### config.mk
export PLATFORM = ihp-sg13g2
export DESIGN_NAME = cond_unit
export DESIGN_NICKNAME = d
export VERILOG_FILES = /design/src/rtl/cond_unit.sv
export SDC_FILE = /design/constraint.sdc
export NUM_CORES = 1
export LEC_CHECK = 0
export BUFFER_PORTS_ARGS = -buffer_cell sg13g2_buf_1
export CAP_MARGIN = 25
export CORE_AREA = 18 18 84 87
export DETAILED_ROUTE_END_ITERATION = 10
export DIE_AREA = 0 0 102 105
export GPL_ROUTABILITY_DRIVEN = 0
export PLACE_DENSITY_LB_ADDON = 0.25
export SLEW_MARGIN = 30
export SYNTH_ARGS = -nofsm -noshare
export SYNTH_HDL_FRONTEND = slang
export SYNTH_SLANG_ARGS = --single-unit
### constraint.sdc
create_clock -name clk -period 1.4 [get_ports clk]
set_clock_uncertainty 0.15 [all_clocks]
set_input_delay 0.28 -clock clk [delete_from_list [all_inputs] [get_ports clk]]
set_output_delay 0.28 -clock clk [all_outputs]
set_load 0.02 [all_outputs]
### src/rtl/cond_unit.sv
// rtl/cond_unit.sv - condition evaluation, flag storage and EX/MEM control gating
//
// Purpose:
//   Holds the architectural {N,Z,C,V} flags. Evaluates the EX instruction's condition
//   field against the stored flags and gates the write/branch requests with the result.
//   Gated requests are registered into the MEM stage. Instructions squashed by a failed
//   condition are counted in a saturating counter.
//
// Ports:
//   clk, rst_n          clock, synchronous active-low reset
//   ex_valid            EX holds a real instruction
//   stall               freeze all state this cycle
//   flush               kill the EX instruction (acts as a bubble)
//   cond                4-bit condition code of the EX instruction
//   alu_flags           {N,Z,C,V} produced by the ALU for the EX instruction
//   flag_write          [1] writes N,Z  [0] writes C,V
//   pc_src_in, reg_write_in, mem_write_in   ungated control requests
//   cond_ex             combinational: condition passed and instruction is live
//   flags_q             stored {N,Z,C,V}
//   pc_src_m, reg_write_m, mem_write_m      registered gated controls
//   squash_cnt          saturating count of condition-failed instructions
module cond_unit #(
  parameter int CNT_W = 8
) (
  input  logic             clk,
  input  logic             rst_n,
  input  logic             ex_valid,
  input  logic             stall,
  input  logic             flush,
  input  logic [3:0]       cond,
  input  logic [3:0]       alu_flags,
  input  logic [1:0]       flag_write,
  input  logic             pc_src_in,
  input  logic             reg_write_in,
  input  logic             mem_write_in,
  output logic             cond_ex,
  output logic [3:0]       flags_q,
  output logic             pc_src_m,
  output logic             reg_write_m,
  output logic             mem_write_m,
  output logic [CNT_W-1:0] squash_cnt
);

  logic             flag_n, flag_z, flag_c, flag_v;
  logic             cond_pass;
  logic             live;
  logic [3:0]       flags_d;
  logic             pc_src_d, reg_write_d, mem_write_d;
  logic [CNT_W-1:0] cnt_q, cnt_d;

  assign {flag_n, flag_z, flag_c, flag_v} = flags_q;

  // Conditions look only at the stored flags; the ALU result of the current
  // instruction becomes visible to the following instruction.
  always_comb begin
    cond_pass = 1'b0;
    unique case (cond)
      4'b0000: cond_pass = flag_z;
      4'b0001: cond_pass = !flag_z;
      4'b0010: cond_pass = flag_c;
      4'b0011: cond_pass = !flag_c;
      4'b0100: cond_pass = flag_n;
      4'b0101: cond_pass = !flag_n;
      4'b0110: cond_pass = flag_v;
      4'b0111: cond_pass = !flag_v;
      4'b1000: cond_pass = flag_c && !flag_z;
      4'b1001: cond_pass = !flag_c || flag_z;
      4'b1010: cond_pass = (flag_n == flag_v);
      4'b1011: cond_pass = (flag_n != flag_v);
      4'b1100: cond_pass = !flag_z && (flag_n == flag_v);
      4'b1101: cond_pass = flag_z || (flag_n != flag_v);
      4'b1110: cond_pass = 1'b1;
      4'b1111: cond_pass = 1'b0;
      default: cond_pass = 1'b0;
    endcase
  end

  assign live    = ex_valid && !flush && !stall;
  assign cond_ex = live && cond_pass;

  always_comb begin
    flags_d     = flags_q;
    pc_src_d    = pc_src_m;
    reg_write_d = reg_write_m;
    mem_write_d = mem_write_m;
    cnt_d       = cnt_q;
    if (!stall) begin
      pc_src_d    = pc_src_in    && cond_ex;
      reg_write_d = reg_write_in && cond_ex;
      mem_write_d = mem_write_in && cond_ex;
      // N,Z and C,V halves are written independently.
      if (cond_ex && flag_write[1]) flags_d[3:2] = alu_flags[3:2];
      if (cond_ex && flag_write[0]) flags_d[1:0] = alu_flags[1:0];
      // Stall is already excluded here, so live && !cond_pass is a squash.
      if (live && !cond_pass && (cnt_q != {CNT_W{1'b1}})) begin
        cnt_d = cnt_q + CNT_W'(1);
      end
    end
  end

  always_ff @(posedge clk) begin
    if (!rst_n) begin
      flags_q     <= 4'b0000;
      pc_src_m    <= 1'b0;
      reg_write_m <= 1'b0;
      mem_write_m <= 1'b0;
      cnt_q       <= '0;
    end else begin
      flags_q     <= flags_d;
      pc_src_m    <= pc_src_d;
      reg_write_m <= reg_write_d;
      mem_write_m <= mem_write_d;
      cnt_q       <= cnt_d;
    end
  end

  assign squash_cnt = cnt_q;

endmodule

==> results of run 1 <==
[cell usage in the layout (no fill, tap or decap), types with 2 or more instances in the layout]
| master | synthesis | final |
|---|---|---|
| a21oi_1 | 2 | 2 |
| and2_1 | 17 | 16 |
| buf_1 | 3 | 61 |
| buf_2 | 2 | 7 |
| buf_8 | 1 | 2 |
| dfrbpq_1 | 15 | 12 |
| dfrbpq_2 | 0 | 3 |
| inv_1 | 10 | 11 |
| mux2_1 | 19 | 19 |
| nand2_1 | 3 | 3 |
| nand2b_1 | 2 | 2 |
| nand3_1 | 6 | 6 |
| nand3b_1 | 3 | 3 |
| nand4_1 | 6 | 6 |
| nor2_1 | 3 | 2 |
| nor2_2 | 1 | 2 |
| nor2b_1 | 7 | 7 |
| nor3_1 | 10 | 10 |
| nor4_1 | 2 | 2 |
| o21ai_1 | 6 | 6 |
| tiehi | 1 | 15 |
| xnor2_1 | 2 | 2 |
[per-stage QoR]
stage	std cells	power [uW]	TNS (ns)
floorplan	143	664.5	-0.05983
global placement	196	698.4	-1.902
detailed placement	196	702.4	-2.605
CTS	207	902.4	-1.415
global route	208	933.3	-1.719
finish	208	892.8	-0.7998
[sequential cells by signal, summed over array words and instances, names as in the netlist]
name and count:
squash_cnt 8, mem_write_m 1, pc_src_m 1, flags_q 4, reg_write_m 1
[how the worst min path moves through the flow]
| stage | start | to | slack (ns) |
|---|---|---|---|
| after CTS | mem_write_in | mem_write_m | 0.11 |
| final | mem_write_in | mem_write_m | 0.12 |
| after global placement | mem_write_m | mem_write_m | 0.13 |
| after floorplan | mem_write_m | mem_write_m | 0.17 |
| after detailed placement | mem_write_m | mem_write_m | 0.14 |
| after global routing | mem_write_in | mem_write_m | 0.09 |
[power groups by stage]
stage          clock network (uW)  registers, uW  logic, uW
2_1_floorplan                   0            597       67.5
3_3_place_gp                    0            594        104
3_5_place_dp                    0            594        108
4_1_cts                       204            584        114
5_1_grt                       225            584        124
6_report                      194            585        113
[timing repair]
| item | 4_1_cts | 5_1_grt |
|---|---|---|
| setup buffers | 3 | 2 |
| cloned | 0 | 0 |
| resized for setup | 4 | 2 |
| pin swaps | 4 | 3 |
| setup endpoints to repair | 9 | 13 |
[area by class of cell]
| cell class | count | area share [%] |
|---|---|---|
| Clock buffer | 7 | 2.324 |
| Sequential cell | 15 | 28.73 |
| Tie cell | 15 | 4.225 |
| Inverter | 10 | 2.113 |
| Clock inverter | 1 | 0.2113 |
| Multi-Input combinational cell | 97 | 43.24 |
| Timing Repair Buffer | 63 | 19.15 |
[logic make-up after synthesis]
family,Yosys count,share of synthesized area [%]
other cells,1,0.3687
flops,15,37.33
simple gates,65,31.71
compound gates,11,5.620
mux,19,17.51
buf+inv,16,5.991
xor+xnor,2,1.475
[worst max-delay path, cell delays in order]
cell and delay [ns]:
buf_1 0.09, buf_1 0.09, nand2b_1 0.04, a21oi_1 0.06, or3_2 0.18, and2_2 0.10
xnor2_1 0.11, nor2_2 0.09, buf_8 0.09
[layer usage]
layer   GRT usage, %  share of wire [%]  up-vias
Metal5             0                  0        -
Metal2         16.24                 62      433
Metal3         7.214                 37       17
Metal1             -                  -      600
Metal4             0                1.6        0
==> metrics.csv, run 1 <==
metric,value,unit
# DRC,0,
R2R depth,8,
Setup WS post-layout,-0.1741,ns
Num CTS Buffers,5,
CP Data Arrival Time,1.14,ns
Die Width,102,um
nets,225,
fillers,272,
Metal4 WL,66,um
"Cell Area, Synth",1969,um^2
Fmax,0.6353,GHz
clock share of power,21.7,%
Critical Path Sink Type,output port,
total number of vias,1050,
Sw Ratio,18.48,%
Synth Register Bits,15,
ANT nets after route,0,
critical path data required time,0.97,ns
Clock transition at path regs,0.05,ns
placed cell area,2459,um^2
hold_buf cts,0,
Yosys top cell area share,37.33,%
io pins,34,
cell taking the most area after synthesis,dfrbpq_1,
Psw,165.0,uW
setup violators final,13,
number of global-route vias before repair,1036,
power per cell area,346.5,nW/um^2
WL Metal3,1474,um
diode count,0,
slew margin rel.,92.43,%
Row Count,18,
vias per cell,5.048,
ys flop type,dfrbpq_1,
most numerous cell in the Yosys netlist,mux2_1,
RSZ-0062 raised after global routing,yes,
Final Max Slew Viols,0,
Root Driver,buf_2,
Initial Utilization,44.00,%
period utilization,112.4,%
Int Pwr,727.7,uW
CORE AREA,4474,um^2
Worst-Margin Slew,0.1898,ns
DP Worst Slack,-0.2283,ns
Tapcell Cnt,0,
multi-input logic area,1114,um^2
first-pass GRT wire length,6379,um
Clock Path Buffers,2,
worst r2r src,flags_q[3],
Post-synth top cells,"19 x mux2_1, 17 x and2_1, 15 x dfrbpq_1",
Die H,105,um
fin area,2576,um^2
Hold Path Cell Cnt,3,
drt total wl,4037,um
routed length on Metal2,2495,um
WL/cell,19.41,um
initial antenna violation count,0,
CTS sink count,15,
Synth area leaders,"dfrbpq_1 37%, mux2_1 18%, and2_1 7.8%",
Yosys Warn Count,1,
Worst VDD drop,3340,uV
hpwl dp,3362,um
max-fanout violation count,0,
crit path to,cond_ex,
H-tree depth,2,
IO Port Bufs,33,
Layout area overhead,30.88,%
Setup crit start,cond[2],
sequential power share,65.5,%
detailed-router iteration count before antenna repair,4,
share of post-route cells with drive strength above 1,8.654,%
r2r setup slk,-0.07,ns
Detailed Route Iter0 Violations,102,
Comb pwr share,12.7,%
Clock Latency Late Sink,0.18,ns
Hold/Removal Path Class,in -> reg,
reg2reg end,squash_cnt[6],
Synth Area per Inst,15.26,um^2
total gr overflow,0,
Die ar.,10710,um^2
CTS tree,done,
pin count of the biggest net entering global routing,9,
failing checks,negative setup slack,
CP Class,in -> out,
worst-path fanout max,5,
type of origin of the critical path,primary input,
Final Util,57.58,%
min Tclk post-route,1.574,ns
Hold Slack,0.1156,ns
register area share after synthesis,37.33,%
sequential standard cell area,740.3,um^2
Yosys cell types,29,
max-capacitance violation count,0,
Mapped Cells,129,
GRT Total Usage,5.505,%
status,finished with violations,
Final Hold Fails,0,
Leakage,0.1258,uW
Power figures use the tool's default switching activity.
==> inputs of run 2 (changes only) <==
CORE_AREA = 18 18 81 84   (was 18 18 84 87)
DIE_AREA = 0 0 99 102   (was 0 0 102 105)
MAX_ROUTING_LAYER = Metal4   (was not set)
clock period = 1.6 ns   (was 1.4 ns; I/O delays follow)
==> metrics.csv, run 2 (synthesis gave the netlist of run 1 again) <==
metric,value,unit,change
CP Class,in -> out,,
Final Max Slew Viols,0,,unchanged
Layout area overhead,27.93,%,
CP top delay family,simple AND/OR/NAND/NOR gates,,
nets,221,,-1.8%
setup violators final,0,,-13
power per cell area,301.9,nW/um^2,-13%
worst-path fanout max,6,,+1
Num CTS Buffers,5,,unchanged
detailed-router iteration count before antenna repair,4,,unchanged
Hold/Removal Path Class,reg -> reg,,
CP Data Arrival Time,1.12,ns,-0.02 ns
max-capacitance violation count,0,,unchanged
CTS tree,done,,
"slowest stage cell, crit path",or3_2,,
# DRC,0,,unchanged
total number of vias,1070,,+1.9%
Tapcell Cnt,0,,unchanged
Clock Path Buffers,2,,unchanged
Fmax,0.6280,GHz,
IO Port Bufs,33,,unchanged
Final Util,62.81,%,+5.2 points
CORE AREA,4010,um^2,-10%
Die ar.,10100,um^2,-5.7%
"commonest cells after routing, fill and taps aside","53 x buf_1, 19 x mux2_1, 16 x and2_1, 15 x tiehi, 12 x dfrbpq_1",,
WL/cell,19.47,um,+0.32%
share of post-route cells with drive strength above 1,9.406,%,+0.75 points
io pins,34,,unchanged
post-placement cell count,189,,-3.6%
hold_buf cts,0,,unchanged
RSZ-0062 raised after global routing,yes,,
fin area,2518,um^2,-2.3%
Worst VDD drop,3361,uV,+0.64%
DP Worst Slack,-0.08351,ns,+0.1448 ns
status,completed,,
ANT nets after route,0,,unchanged
initial antenna violation count,0,,unchanged
Die H,102,um,-2.9%
total gr overflow,0,,unchanged
critical path data required time,1.13,ns,+0.16 ns
period utilization,99.52,%,
pin count of the biggest net entering global routing,9,,unchanged
critical path's largest stage delay,0.19,ns,about the same
Leakage,0.1025,uW,-19%
H-tree depth,2,,unchanged
Clock Latency Late Sink,0.19,ns,about the same
Clock transition at path regs,0.04,ns,about the same
"most common cell after layout, fill and taps aside",buf_1,,
Row Count,17,,-1
Die Width,99,um,-2.9%
placed cell area,2402,um^2,-2.3%
crit-path cells,buf_2 -> nand3b_1 -> a21oi_1 -> or3_2 -> and2_2 -> xnor2_1 -> nor2_1 -> buf_2,,
GRT Total Usage,8.164,%,+2.7 points
Worst path most repeated cell,buf_2,,
hpwl dp,3119,um,-7.2%
Detailed Route Iter0 Violations,86,,-16%
Final Hold Fails,0,,unchanged
Hold Slack,0.1553,ns,+0.03966 ns
diode count,0,,unchanged
max-fanout violation count,0,,unchanged
Buf/Inv on CP,2,,-1
min Tclk post-route,1.592,ns,
Root Driver,buf_2,,
r2r setup slk,0.12,ns,+0.19 ns
fin cells,202,,-2.9%
first-pass GRT wire length,6537,um,+2.5%
max reg flops,8,,unchanged
Worst-Margin Slew,0.1937,ns,+0.003935 ns
Initial Utilization,49.10,%,+5.1 points
number of global-route vias before repair,1110,,+7.1%
vias per cell,5.297,,+4.9%
CTS sink count,15,,unchanged
Critical Path Sink Type,output port,,
type of origin of the critical path,primary input,,
slew margin rel.,92.27,%,-0.16 points
Setup WS post-layout,0.007641,ns,+0.1818 ns
drt total wl,3933,um,-2.6%
==> run 2: cell count changes in the layout (fill, tap and decap cells not counted) <==
| cell | before | now |
|---|---|---|
| buf_1 | 61 | 53 |
| buf_2 | 7 | 10 |
| buf_8 | 2 | 1 |
| nor2_1 | 2 | 3 |
| nor2_2 | 2 | 1 |
==> run 2: layout make-up <==
type                            instances  area [um^2]
Fill cell                             221         1491
Clock buffer                            5        45.36
Multi-Input combinational cell         97         1110
Tie cell                               15        108.9
Inverter                               10        54.43
Sequential cell                        15        740.3
Timing Repair Buffer                   59        453.6
Clock inverter                          1        5.443
==> run 2: repair_timing <==
| item | 4_1_cts | 5_1_grt |
|---|---|---|
| resized for setup | 6 | 1 |
| setup endpoints to repair | 1 | 2 |
| setup buffers | 4 | 3 |
| pin swaps | 2 | 3 |
==> run 2: power by group <==
part,switching (uW),internal (uW)
clock network,85.5,63.6
registers,1.92,511
logic,50.1,48.4
==> run 2: path summary, 6_finish.rpt <==
kind | start | to | cells after the start
hold reg to reg | pc_src_m | pc_src_m | 2
setup / recovery | cond[2] | cond_ex | 8
hold / removal | pc_src_m | pc_src_m | 2
setup reg to reg | flags_q[1] | squash_cnt[6] | 8
==> run 2: worst reg2reg max path, stage delays in order (launching register included) <==
cell	delay, ns
dfrbpq_1	0.22
nor2b_1	0.12
a221oi_1	0.07
or2_2	0.15
and2_2	0.09
buf_1	0.09
buf_8	0.10
o21ai_1	0.17
mux2_1	0.20
==> run 2: through the flow <==
stage / setup TNS [ns] / power (uW)
floorplan: 0 / 580.5
global placement: -0.06963 / 607.9
detailed placement: -0.1922 / 611.0
CTS: -0.001899 / 764.1
global route: -0.1034 / 794.5
finish: 0 / 760.4
==> run 2: per-layer routing <==
metal / wire, um / vias up / part of all wire (%) / GRT usage [%]
Metal1: - / 589 / - / -
Metal2: 2375 / 466 / 60 / 16.97
Metal3: 1513 / 15 / 38 / 7.655
Metal4: 44 / 0 / 1.1 / 0
Metal5: 0 / - / 0 / -
==> inputs of run 3 (changes only) <==
CTS_BUF_LIST = sg13g2_buf_16   (was not set)
CTS_CLUSTER_SIZE = 4   (was not set)
==> metrics.csv, run 3 (synthesis gave the netlist of run 1 again) <==
metric,value,unit,change
Root Driver,buf_16,,
DP Worst Slack,-0.08351,ns,unchanged
nets,224,,+1.4%
CP Class,in -> out,,
CORE AREA,4010,um^2,unchanged
Setup WS post-layout,0.02500,ns,+0.01736 ns
crit path to,cond_ex,,
initial antenna violation count,0,,unchanged
WL/cell,20.06,um,+3.0%
number of global-route vias before repair,1108,,-0.18%
fin cells,205,,+1.5%
Overall Power,1221,uW,+61%
multi-input logic area,1121,um^2,+0.98%
Worst-Margin Slew,0.1947,ns,+0.0009470 ns
Metal4 Track Usage GR,0.1410,%,+0.14 points
ANT nets after route,0,,unchanged
"most common cell after layout, fill and taps aside",buf_1,,
max-fanout violation count,0,,unchanged
routed length on Metal2,2566,um,+8.0%
critical path data required time,1.13,ns,about the same
io pins,34,,unchanged
WL Metal3,1510,um,-0.20%
Most Crowded Layer GR,Metal2,,
IO Port Bufs,33,,unchanged
Die Width,99,um,unchanged
Initial Utilization,49.10,%,unchanged
CP Data Arrival Time,1.10,ns,-0.02 ns
Clock transition at path regs,0.02,ns,-0.02 ns
r2r setup slk,0.09,ns,-0.03 ns
reg2reg end,reg_write_m,,
Hold Slack,0.1487,ns,-0.006555 ns
fillers,187,,-15%
worst-path fanout max,6,,unchanged
power per cell area,438.7,nW/um^2,+45%
GRT Total Usage,8.164,%,unchanged
first-pass GRT wire length,6609,um,+1.1%
diode count,0,,unchanged
post-placement cell count,189,,unchanged
Layout area overhead,41.38,%,
Row Count,17,,unchanged
type of origin of the critical path,primary input,,
hpwl dp,3119,um,unchanged
vias per cell,5.298,,about the same
Worst VDD drop,4734,uV,+41%
# DRC,0,,unchanged
Clock Path Buffers,2,,unchanged
total number of vias,1086,,+1.5%
share of post-route cells with drive strength above 1,10.24,%,+0.84 points
setup violators final,0,,unchanged
Setup crit start,cond[2],,
Leakage,0.09646,uW,-5.9%
Die ar.,10100,um^2,unchanged
Final Util,69.41,%,+6.6 points
total gr overflow,0,,unchanged
max reg flops,8,,unchanged
Hold/Removal Path Class,reg -> reg,,
Detailed Route Iter0 Violations,93,,+8.1%
max-capacitance violation count,0,,unchanged
pin count of the biggest net entering global routing,9,,unchanged
detailed-router iteration count before antenna repair,4,,unchanged
"commonest cells after routing, fill and taps aside","55 x buf_1, 19 x mux2_1, 16 x and2_1, 15 x tiehi, 13 x dfrbpq_1",,
CTS sink count,15,,unchanged
Tapcell Cnt,0,,unchanged
slew margin rel.,92.24,%,about the same
Final Hold Fails,0,,unchanged
period utilization,98.44,%,-1.1 points
Clock Latency Late Sink,0.13,ns,-0.06 ns
sequential standard cell area,738.5,um^2,-0.25%
Critical Path Sink Type,output port,,
RSZ-0062 raised after global routing,yes,,
drt total wl,4113,um,+4.6%
R2R depth,11,,+3
worst r2r src,flags_q[0],,
CTS tree,done,,
Metal4 WL,36,um,-18%
min Tclk post-route,1.575,ns,-0.01736 ns
status,completed,,
Num CTS Buffers,5,,unchanged
Metal3 Usage GRT,7.469,%,-0.19 points
Metal2 Track Usage GR,17.07,%,+0.094 points
Final Max Slew Viols,0,,unchanged
H-tree depth,2,,unchanged
Fmax,0.6349,GHz,+1.1%
Die H,102,um,unchanged
-- run 3: cell count changes in the layout (fill, tap and decap cells not counted), sizes merged --
| cell | before | now |
|---|---|---|
| buf | 64 | 67 |
-- run 3: power by group --
group | internal, uW | total [uW] | switching (uW)
Sequential | 515 | 517 | 2.02
Clock | 455 | 591 | 136
Combinational | 58.9 | 113 | 54.0
-- run 3: layout make-up --
type                       count  area share, %
clock buffer                   5          8.149
timing repair buffer          62          18.97
inverter                      10          1.956
tie                           15          3.911
multi-input combinational     97          40.29
sequential                    15          26.53
clock inverter                 1         0.1956
-- run 3: metrics by stage --
stage / cell area, um^2 / setup TNS, ns
after floorplan: 2070 / 0
after CTS: 2656 / 0
after global routing: 2783 / -0.1529
final: 2783 / 0
after global placement: 2402 / -0.06963
after detailed placement: 2402 / -0.1922
-- run 3: worst min path at each step --
stage | start | to | slack [ns] | depth (start not counted)
3_3_place_gp | mem_write_m | mem_write_m | 0.13 | 2
4_1_cts | mem_write_m | mem_write_m | 0.15 | 2
5_1_grt | mem_write_m | mem_write_m | 0.18 | 2
3_5_place_dp | mem_write_m | mem_write_m | 0.14 | 2
2_1_floorplan | mem_write_m | mem_write_m | 0.17 | 2
6_report | mem_write_m | mem_write_m | 0.15 | 2
-- run 3: worst max-delay path: stages --
cell,delay (ns)
buf_16,0.06
mux2_1,0.13
o21ai_1,0.07
or2_2,0.14
and2_2,0.10
xnor2_1,0.10
nor2_1,0.07
buf_2,0.11
-- run 3: routing by layer --
metal   vias to the layer above  share of wire (%)
Metal1                      600                  -
Metal2                      473                 62
Metal3                       13                 37
Metal4                        0               0.88
Metal5                        -                  0
-- run 3: repair_timing --
action | CTS | global route
endpoints found under the setup margin | 1 | 9
gates cloned | 0 | 0
pin swaps | 1 | 10
gates resized for setup | 4 | 9
hold buffers | 0 | 0
setup buffers | 2 | 8
